$ cat src/rtl/axi_lite_pkg.sv
// Shared definitions for the AXI4-Lite master: response codes, FSM states and
// the default watchdog limit.
package axi_lite_pkg;

  localparam int TIMEOUT_DEFAULT = 256;

  localparam logic [1:0] OKAY   = 2'b00;
  localparam logic [1:0] SLVERR = 2'b10;
  localparam logic [1:0] DECERR = 2'b11;

  typedef enum logic [2:0] {
    IDLE,
    WR_ADDR,
    WR_DATA,
    WR_RESP,
    RD_ADDR,
    RD_DATA,
    RESP
  } master_state_e;

endpackage

$ cat src/rtl/axi_lite_wdog.sv
// Handshake watchdog: cleared on entry to a wait state, counts stalled cycles,
// saturates at TIMEOUT and flags expiry on the last allowed stalled cycle.
module axi_lite_wdog
  import axi_lite_pkg::*;
#(
  parameter int TIMEOUT = TIMEOUT_DEFAULT
) (
  input  logic aclk,
  input  logic arst,
  input  logic i_clr,
  input  logic i_en,
  output logic o_expire
);

  localparam int CW = (TIMEOUT > 0) ? $clog2(TIMEOUT + 1) : 1;
  localparam logic [CW-1:0] LIMIT = CW'(TIMEOUT);
  localparam logic [CW-1:0] LAST  = (TIMEOUT > 0) ? CW'(TIMEOUT - 1) : '0;

  logic [CW-1:0] r_cnt;

  always_ff @(posedge aclk) begin
    if (!arst) begin
      r_cnt <= '0;
    end else if (i_clr) begin
      r_cnt <= '0;
    end else if (i_en && (r_cnt != LIMIT)) begin
      r_cnt <= r_cnt + 1'b1;
    end
  end

  // Expiry fires in the TIMEOUT-th stalled cycle so the valid/ready is held exactly TIMEOUT cycles.
  assign o_expire = (TIMEOUT != 0) && i_en && (r_cnt == LAST);

endmodule

$ cat src/rtl/axi_lite_master.sv
// Single-outstanding AXI4-Lite master: one command in, AW->W->B or AR->R toward
// the slave, then one response (slave code or watchdog timeout) out.
module axi_lite_master
  import axi_lite_pkg::*;
#(
  parameter int ADDR_W  = 32,
  parameter int DATA_W  = 32,
  parameter int TIMEOUT = TIMEOUT_DEFAULT
) (
  input  logic              aclk,
  input  logic              arst,
  input  logic              i_cmd_valid,
  output logic              o_cmd_ready,
  input  logic              i_cmd_write,
  input  logic [ADDR_W-1:0] i_cmd_addr,
  input  logic [DATA_W-1:0] i_cmd_wdata,
  output logic              o_rsp_valid,
  input  logic              i_rsp_ready,
  output logic              o_rsp_write,
  output logic [DATA_W-1:0] o_rsp_rdata,
  output logic [1:0]        o_rsp_resp,
  output logic              o_rsp_timeout,
  output logic              o_awvalid,
  output logic [ADDR_W-1:0] o_awaddr,
  input  logic              i_awready,
  output logic              o_wvalid,
  output logic [DATA_W-1:0] o_wdata,
  input  logic              i_wready,
  input  logic              i_bvalid,
  input  logic [1:0]        i_bresp,
  output logic              o_bready,
  output logic              o_arvalid,
  output logic [ADDR_W-1:0] o_araddr,
  input  logic              i_arready,
  input  logic              i_rvalid,
  input  logic [DATA_W-1:0] i_rdata,
  input  logic [1:0]        i_rresp,
  output logic              o_rready
);

  master_state_e r_state, w_state_next;

  logic [ADDR_W-1:0] r_addr;
  logic [DATA_W-1:0] r_wdata;
  logic              r_write;
  logic [DATA_W-1:0] r_rdata;
  logic [1:0]        r_resp;
  logic              r_timeout;

  logic w_hs, w_wait, w_expire, w_clr, w_accept;

  // Handshake and wait decode kept outside the FSM block so the watchdog path stays acyclic.
  assign w_hs = ((r_state == WR_ADDR) && i_awready) ||
                ((r_state == WR_DATA) && i_wready)  ||
                ((r_state == WR_RESP) && i_bvalid)  ||
                ((r_state == RD_ADDR) && i_arready) ||
                ((r_state == RD_DATA) && i_rvalid);

  assign w_wait   = r_state inside {WR_ADDR, WR_DATA, WR_RESP, RD_ADDR, RD_DATA};
  assign w_clr    = (w_state_next != r_state);
  assign w_accept = (r_state == IDLE) && i_cmd_valid;

  axi_lite_wdog #(
    .TIMEOUT (TIMEOUT)
  ) u_wdog (
    .aclk     (aclk),
    .arst     (arst),
    .i_clr    (w_clr),
    .i_en     (w_wait && !w_hs),
    .o_expire (w_expire)
  );

  always_ff @(posedge aclk) begin
    if (!arst) begin
      r_state <= IDLE;
    end else begin
      r_state <= w_state_next;
    end
  end

  always_comb begin
    w_state_next = r_state;
    o_cmd_ready  = 1'b0;
    o_awvalid    = 1'b0;
    o_wvalid     = 1'b0;
    o_bready     = 1'b0;
    o_arvalid    = 1'b0;
    o_rready     = 1'b0;
    o_rsp_valid  = 1'b0;
    unique case (r_state)
      IDLE: begin
        o_cmd_ready = 1'b1;
        if (i_cmd_valid) w_state_next = i_cmd_write ? WR_ADDR : RD_ADDR;
      end
      WR_ADDR: begin
        o_awvalid = 1'b1;
        if (i_awready)     w_state_next = WR_DATA;
        else if (w_expire) w_state_next = RESP;
      end
      WR_DATA: begin
        o_wvalid = 1'b1;
        if (i_wready)      w_state_next = WR_RESP;
        else if (w_expire) w_state_next = RESP;
      end
      WR_RESP: begin
        o_bready = 1'b1;
        if (i_bvalid)      w_state_next = RESP;
        else if (w_expire) w_state_next = RESP;
      end
      RD_ADDR: begin
        o_arvalid = 1'b1;
        if (i_arready)     w_state_next = RD_DATA;
        else if (w_expire) w_state_next = RESP;
      end
      RD_DATA: begin
        o_rready = 1'b1;
        if (i_rvalid)      w_state_next = RESP;
        else if (w_expire) w_state_next = RESP;
      end
      RESP: begin
        o_rsp_valid = 1'b1;
        if (i_rsp_ready) w_state_next = IDLE;
      end
      default: w_state_next = IDLE;
    endcase
  end

  // Response fields are cleared at command accept, so writes and timeouts report zero read data.
  always_ff @(posedge aclk) begin
    if (!arst) begin
      r_addr    <= '0;
      r_wdata   <= '0;
      r_write   <= 1'b0;
      r_rdata   <= '0;
      r_resp    <= OKAY;
      r_timeout <= 1'b0;
    end else begin
      if (w_accept) begin
        r_addr    <= i_cmd_addr;
        r_wdata   <= i_cmd_wdata;
        r_write   <= i_cmd_write;
        r_rdata   <= '0;
        r_resp    <= OKAY;
        r_timeout <= 1'b0;
      end
      if ((r_state == WR_RESP) && i_bvalid) begin
        r_resp <= i_bresp;
      end
      if ((r_state == RD_DATA) && i_rvalid) begin
        r_rdata <= i_rdata;
        r_resp  <= i_rresp;
      end
      if (w_expire) begin
        r_rdata   <= '0;
        r_resp    <= SLVERR;
        r_timeout <= 1'b1;
      end
    end
  end

  assign o_awaddr      = r_addr;
  assign o_araddr      = r_addr;
  assign o_wdata       = r_wdata;
  assign o_rsp_write   = r_write;
  assign o_rsp_rdata   = r_rdata;
  assign o_rsp_resp    = r_resp;
  assign o_rsp_timeout = r_timeout;

endmodule

$ cat config.mk
export PLATFORM = ihp-sg13g2
export DESIGN_NAME = axi_lite_master
export DESIGN_NICKNAME = d
export VERILOG_FILES = /design/src/rtl/axi_lite_pkg.sv /design/src/rtl/axi_lite_wdog.sv /design/src/rtl/axi_lite_master.sv
export SDC_FILE = /design/constraint.sdc
export NUM_CORES = 1
export LEC_CHECK = 0
export BUFFER_PORTS_ARGS = -buffer_cell sg13g2_buf_4
export CAP_MARGIN = 20
export CORE_MARGIN = 20
export CORE_UTILIZATION = 40
export DETAILED_ROUTE_END_ITERATION = 16
export PLACE_DENSITY = 0.69
export SLEW_MARGIN = 25
export SYNTH_ARGS = -nofsm -noshare
export SYNTH_HDL_FRONTEND = slang
export SYNTH_HIERARCHICAL = 1
export SYNTH_SLANG_ARGS = --single-unit
$ cat constraint.sdc
create_clock -name aclk -period 5 [get_ports aclk]
set_input_delay 1 -clock aclk [delete_from_list [all_inputs] [get_ports aclk]]
set_output_delay 1 -clock aclk [all_outputs]
set_load 0.03 [all_outputs]
==> results.py, run 1 <==
metrics = {
    "route": {
        "post-route-drc-count": 0,
        "drt-initial-drc-count": 206,
        "avgViaCountPerCell": 5.08,
        "routedWlPerCell_um": 26.3,
        "wl_mm": 23.6,
        "drt.antenna.violating_nets": 0,
        "vias": 4571,
        "drt-pass1-iter-count": 4,
    },
    "yosys": {
        "synthTopCellsByArea": "sg13g2_dfrbpq_1 (59%), sg13g2_nand2_1 (11%), sg13g2_a21oi_1 (7.0%)",
        "area_share_of_the_largest_cell_type_after_synthesis_pct": 58.7,
        "simple_gate_share_of_the_synthesized_area_pct": 18.9,
        "synth_compound_gate_area_share_pct": 12.2,
        "synth_area_per_cell_um2": 17.2,
        "synth.mux.area_fraction_pct": 0.582,
        "synth.yosys.warnings": 4,
        "synth_comb_area_leader": "simple AND/OR/NAND/NOR gates",
        "yosys.area_share.xor_xnor_pct": 1.24,
        "synth.ff_latch_count": 112,
        "yosysSeqAreaShare_pct": 58.7,
        "post_synth_instance_area_um2": 9360,
        "syn_inst": 543,
        "number_of_distinct_library_cells_after_synthesis": 29,
        "synth_largest_area_cell": "sg13g2_dfrbpq_1",
    },
    "grt": {
        "grt.overflow.total": 0,
        "grt_max_degree": 17,
        "first_global_vias": 4853,
        "antenna_violations_before_repair": 0,
        "first_pass_grt_wire_length_mm": 35.4,
        "track_usage_pct": 8.45,
    },
    "finish": {
        "multiInputGateArea_um2": 3080,
        "area.sequential_um2": 5490,
        "fillers": 1152,
        "number_of_nets_in_the_finished_design": 1011,
        "postLayoutCoreUtil_pct": 62.7,
        "share_of_final_layout_standard_cells_stronger_than_drive_strength_1_pct": 29.8,
        "areaGrowthSynthToFinish_pct": 50.8,
        "antenna_cells_inserted": 0,
    },
    "sta": {
        "max_freq_ghz": 0.317,
        "timing.final.setup_violations": 0,
        "tightest_slew_ns": 0.542,
        "number_of_max_fanout_violations_in_the_final_report": 1,
        "final_cycle_utilization_of_the_critical_path_pct": 63.1,
        "timing_max_transition_violations_final": 0,
        "accumulated_negative_setup_slack_ns": 0,
        "worst_slew_margin_relative_to_its_limit_pct": 78.4,
        "final_clock_skew_ns": 0.00677,
        "time_the_worst_path_needs_with_i_o_delays_and_setup_ns": 3.15,
        "rsz0062_at_grt": "false",
        "finalHoldViolations": 0,
    },
    "clock_network": {
        "cts_root_buffer": "sg13g2_buf_8",
        "clk_path_buf_depth": 2,
        "path_clk_slew_ns": 0.03,
        "clkLatencyLatePin_ns": 0.30,
        "cts-resized-gates": 0,
        "cts_post_setup_buffers_inserted": 0,
        "clock_tree.htree_level_count": 4,
        "cts-buffers-inserted": 17,
        "cts_hold_buffers": 0,
        "cts.sinks": 112,
        "cts_tree": "done",
    },
    "die": {
        "initial_core_util_pct": 41.6,
        "chipHeight_um": 193,
        "num_io_pins": 249,
        "dieArea_um2": 37200,
        "num_tap_cells": 0,
        "width_of_the_chip_um": 193,
        "fp-row-count": 39,
        "design.core.area_um2": 22500,
    },
    "setup_path": {
        "kind_of_end_point_of_the_critical_path": "flip-flop",
        "critical_path_peak_fanout": 8,
        "cp_data_arrival_time_ns": 3.33,
        "setup.worst_path.class": "input pin to flip-flop",
        "start_kind": "input pin",
        "timing.critical_path.required_ns": 5.17,
    },
    "min_path": {
        "timing.hold.worst.class": "flip-flop to flip-flop",
    },
    "run": {
        "max-cap-violations": 0,
    },
    "run_status": {
        "violations": "max-fanout violations",
        "outcome": "finished, violations left",
    },
    "power": {
        "power-per-cell-area_nw_per_um2": 168,
        "reported_leakage_power_nw": 633,
        "ir_worst_vdd_mv": 5.54,
    },
    "placement": {
        "detailed_place_hpwl_mm": 20.2,
        "place.gp.congestion": 0.558,
        "portBuffers": 248,
    },
}
final cells by class:
cell class                 instances  area share (%)
sequential                       112            38.9
inverter                           6           0.231
clock buffer                      17            5.31
multi-input combinational        356            21.8
tie                              112            5.76
timing repair buffer             296            28.0
cell usage in the layout (no fill, tap or decap):
master,instances
sg13g2_and3_1,2
sg13g2_and4_2,1
sg13g2_nor4_1,2
sg13g2_nor3_1,3
sg13g2_xor2_1,5
sg13g2_nor2_2,1
sg13g2_dfrbpq_1,112
sg13g2_and2_1,6
sg13g2_nor3_2,1
sg13g2_tiehi,112
sg13g2_a22oi_1,35
sg13g2_nand4_1,4
sg13g2_nor2_1,53
sg13g2_buf_1,48
sg13g2_buf_4,248
sg13g2_a21oi_1,72
sg13g2_nand3b_1,1
sg13g2_nor2b_1,5
sg13g2_nand2b_1,6
sg13g2_o21ai_1,6
sg13g2_or2_1,1
sg13g2_a21o_1,1
sg13g2_nand3_1,6
sg13g2_a221oi_1,3
sg13g2_inv_1,6
sg13g2_xnor2_1,3
sg13g2_buf_8,1
sg13g2_mux2_1,3
sg13g2_buf_16,16
sg13g2_nand2_1,136
kinds of logic after synthesis:
family                 count (synthesis)
other                                  2
AND/OR/NAND/NOR                      228
multiplexers                           3
AO/OA/AOI/OAI                        117
flip-flops                           112
XOR/XNOR                               8
buffers and inverters                 73
power by group:
part | internal [W] | switching, W
clock network | 0.000479 | 0.000241
registers | 0.00128 | 0.0000239
logic | 0.000151 | 0.000197
total | 0.00191 | 0.000462
state kept, by name, summed over array words and instances (netlist names):
register,cells
o_araddr,32
o_rsp_write,1
o_rsp_timeout,1
o_rsp_rdata,32
o_rsp_resp,2
u_wdog/r_cnt,9
o_wdata,32
r_state,3
path summary, 6_finish.rpt:
path / from / endpoint / slack, ns / cells after the start
setup / recovery: i_awready / o_rsp_rdata[18] / 1.85 / 13
hold / removal: o_wdata[10] / o_wdata[10] / 0.30 / 2
setup reg to reg: r_state[0] / o_rsp_rdata[18] / 2.26 / 13
hold reg to reg: o_wdata[10] / o_wdata[10] / 0.30 / 2
critical path, cell delays in order:
cell and delay, ns:
sg13g2_buf_4 0.06, sg13g2_nand2b_1 0.09, sg13g2_a22oi_1 0.10, sg13g2_o21ai_1 0.06
sg13g2_nor2_1 0.19, sg13g2_nand4_1 0.25, sg13g2_nor4_1 0.50, sg13g2_nand2b_1 0.24
sg13g2_buf_1 0.17, sg13g2_buf_1 0.17, sg13g2_buf_1 0.20, sg13g2_buf_1 0.21
sg13g2_nor2_1 0.08
cell usage after synthesis:
cell,instances
sg13g2_a221oi_1,3
sg13g2_nand2_1,136
sg13g2_nand3b_1,1
sg13g2_or2_1,1
sg13g2_nor2b_1,5
sg13g2_buf_8,15
sg13g2_xnor2_1,3
sg13g2_dfrbpq_1,112
sg13g2_and4_2,1
sg13g2_xor2_1,5
sg13g2_tiehi,2
sg13g2_nand2b_1,6
sg13g2_nand4_1,4
sg13g2_o21ai_1,6
sg13g2_inv_1,6
sg13g2_mux2_1,3
sg13g2_nor3_2,1
sg13g2_a22oi_1,35
sg13g2_and2_1,6
sg13g2_buf_2,6
sg13g2_nor2_2,1
sg13g2_and3_1,2
sg13g2_nand3_1,6
sg13g2_a21oi_1,72
sg13g2_a21o_1,1
sg13g2_nor3_1,3
sg13g2_nor2_1,53
sg13g2_buf_1,46
sg13g2_nor4_1,2
per-layer routing:
layer / wire length, um / global-route usage (%) / up-vias / share of wire (%)
Metal1: - / - / 2467 / -
Metal2: 13600 / 22.7 / 2078 / 58
Metal3: 9890 / 12.3 / 26 / 42
Metal4: 136 / 0 / 0 / 0.58
Metal5: 0 / 0 / - / 0
stage by stage:
step                cells  worst slack (ns)  area, um2  power, W  hold slack, ns
finish                899              1.85      14100   0.00237           0.302
global route          899              1.55      14100   0.00245           0.315
CTS                   899              1.90      14100   0.00239           0.303
detailed placement    882              1.59      13400   0.00166           0.294
global placement      882              1.70      13400   0.00166           0.291
floorplan             653              2.41      10200   0.00151           0.309
Power figures use the tool's default switching activity.
==> run 2, diff against run 1 <==
--- a/config.mk
+++ b/config.mk
@@ -10,7 +10,7 @@
 export CORE_MARGIN = 20
 export CORE_UTILIZATION = 40
 export DETAILED_ROUTE_END_ITERATION = 16
-export PLACE_DENSITY = 0.69
+export PLACE_DENSITY = 0.72
 export SLEW_MARGIN = 25
 export SYNTH_ARGS = -nofsm -noshare
 export SYNTH_HDL_FRONTEND = slang
==> constraint.sdc (replaced) <==
create_clock -name aclk -period 2.7 [get_ports aclk]
set_input_delay 0.54 -clock aclk [delete_from_list [all_inputs] [get_ports aclk]]
set_output_delay 0.54 -clock aclk [all_outputs]
set_load 0.03 [all_outputs]
==> results.py, run 2 (synthesized netlist as in run 1, its figures left out) <==
metrics = {
    "power": {
        "power-per-cell-area_nw_per_um2": 311,
        "p_sw_w": 0.000862,
        "combinationalPowerShare_pct": 14.6,
        "p_clk_share_pct": 30.4,
        "reported_leakage_power_nw": 634,
        "power_report.internal_total_w": 0.00353,
        "power.switching_fraction_pct": 19.6,
        "power.share.sequential_pct": 54.9,
        "ir_worst_vdd_mv": 6.18,
        "design_power_total_w": 0.00440,
    },
    "route": {
        "drt-initial-drc-count": 215,
        "route.metal3.wl_mm": 10.1,
        "uppermost_routed_layer": "Metal5",
        "avgViaCountPerCell": 5.20,
        "drt-pass1-iter-count": 4,
        "metal4RoutedLength_um": 475,
        "wl_mm": 24.0,
        "vias": 4692,
        "post-route-drc-count": 0,
        "wl_metal2_mm": 13.4,
        "drt.antenna.violating_nets": 0,
        "routedWlPerCell_um": 26.6,
    },
    "sta": {
        "timing.final.setup_violations": 0,
        "max_freq_ghz": 0.414,
        "final_clock_skew_ns": 0.00173,
        "finalHoldViolations": 0,
        "timing_max_transition_violations_final": 0,
        "tightest_slew_ns": 0.244,
        "rsz0062_at_grt": "false",
        "worst_slew_margin_relative_to_its_limit_pct": 90.3,
        "accumulated_negative_setup_slack_ns": 0,
        "final_cycle_utilization_of_the_critical_path_pct": 89.4,
        "time_the_worst_path_needs_with_i_o_delays_and_setup_ns": 2.41,
        "number_of_max_fanout_violations_in_the_final_report": 1,
    },
    "clock_network": {
        "cts_tree": "done",
        "path_clk_slew_ns": 0.03,
        "clk_path_buf_depth": 2,
        "cts-resized-gates": 0,
        "cts-buffers-inserted": 17,
        "cts_root_buffer": "sg13g2_buf_8",
        "cts_hold_buffers": 0,
        "clock_tree.htree_level_count": 4,
        "cts.sinks": 112,
        "clkLatencyLatePin_ns": 0.30,
        "cts_post_setup_buffers_inserted": 0,
    },
    "finish": {
        "layout_commonest_cell": "sg13g2_buf_4",
        "antenna_cells_inserted": 0,
        "share_of_final_layout_standard_cells_stronger_than_drive_strength_1_pct": 29.7,
        "fillers": 1148,
        "layout_common_cells": "sg13g2_buf_4 (248), sg13g2_nand2_1 (136), sg13g2_dfrbpq_1 (112), sg13g2_tiehi (112), sg13g2_a21oi_1 (72)",
        "fin_area_um2": 14100,
        "areaGrowthSynthToFinish_pct": 51.1,
        "postLayoutCoreUtil_pct": 62.8,
        "number_of_nets_in_the_finished_design": 1015,
    },
    "die": {
        "chipHeight_um": 193,
        "width_of_the_chip_um": 193,
        "design.core.area_um2": 22500,
        "fp-row-count": 39,
        "dieArea_um2": 37200,
        "num_tap_cells": 0,
        "initial_core_util_pct": 41.6,
        "num_io_pins": 249,
    },
    "setup_path": {
        "critical-path-slowest-cell": "sg13g2_nor4_1",
        "critical_path_peak_fanout": 8,
        "cp_data_arrival_time_ns": 2.59,
        "setup.worst_path.class": "flip-flop to flip-flop",
        "slowest_delay_ns": 0.26,
        "timing.critical_path.required_ns": 2.88,
        "start_kind": "flip-flop",
        "crit_chain": "buf_1 -> nor2_1 -> a22oi_1 -> o21ai_1 -> nor2_1 -> nand4_1 -> nor4_1 -> buf_1 -> nor2b_1 -> a221oi_1 -> or2_1 -> nand3_1 -> nand2b_1 -> buf_1 -> nor2_1",
        "kind_of_end_point_of_the_critical_path": "flip-flop",
    },
    "grt": {
        "grt_max_degree": 17,
        "grt.overflow.total": 0,
        "track_usage_pct": 8.69,
        "first_pass_grt_wire_length_mm": 36.1,
        "antenna_violations_before_repair": 0,
        "first_global_vias": 4859,
    },
    "run_status": {
        "outcome": "finished, violations left",
        "violations": "max-fanout violations",
    },
    "placement": {
        "place.gp.congestion": 0.575,
        "cell_area_after_placement_um2": 13400,
        "detailed_place_hpwl_mm": 20.5,
        "portBuffers": 248,
    },
    "min_path": {
        "timing.hold.worst.class": "flip-flop to flip-flop",
    },
    "run": {
        "max-cap-violations": 0,
    },
}
-- run 2: area by class of cell --
type / instances / area (um2) / area share [%]
multi-input combinational: 356 / 3080 / 21.8
inverter: 6 / 32.7 / 0.231
tie: 112 / 813 / 5.75
timing repair buffer: 300 / 3980 / 28.1
sequential: 112 / 5490 / 38.8
clock buffer: 17 / 749 / 5.30
-- run 2: power groups by stage --
stage	logic, W	clock network, W	registers [W]
final	0.000644	0.00134	0.00241
after global placement	0.000640	0	0.00243
after global routing	0.000698	0.00142	0.00242
after floorplan	0.000306	0	0.00250
after detailed placement	0.000647	0	0.00244
after CTS	0.000648	0.00137	0.00242
-- run 2: path summary, 6_finish.rpt --
path	from	endpoint	slack, ns	cells past startpoint
setup / recovery	r_state[1]	u_wdog/r_cnt[6]	0.29	15
hold / removal	o_wdata[1]	o_wdata[1]	0.30	2
setup reg to reg	r_state[1]	u_wdog/r_cnt[6]	0.29	15
hold reg to reg	o_wdata[1]	o_wdata[1]	0.30	2
-- run 2: metal layers --
metal   vias up  GRT usage (%)
Metal1     2485              -
Metal2     2114           23.1
Metal3       91           12.8
Metal4        2              0
Metal5        -              0
-- run 2: through the flow --
step	hold WS (ns)	cells	setup WS (ns)
floorplan	0.309	653	0.574
global placement	0.289	886	0.347
detailed placement	0.293	886	0.180
CTS	0.302	903	0.386
global route	0.316	903	0.101
finish	0.299	903	0.286
-- run 2: critical path: cells and delay by family (launching register included) --
kind,cells,cell delay (ns)
simple gates,9,1.30
buf+inv,3,0.48
compound gates,3,0.29
flops,1,0.23
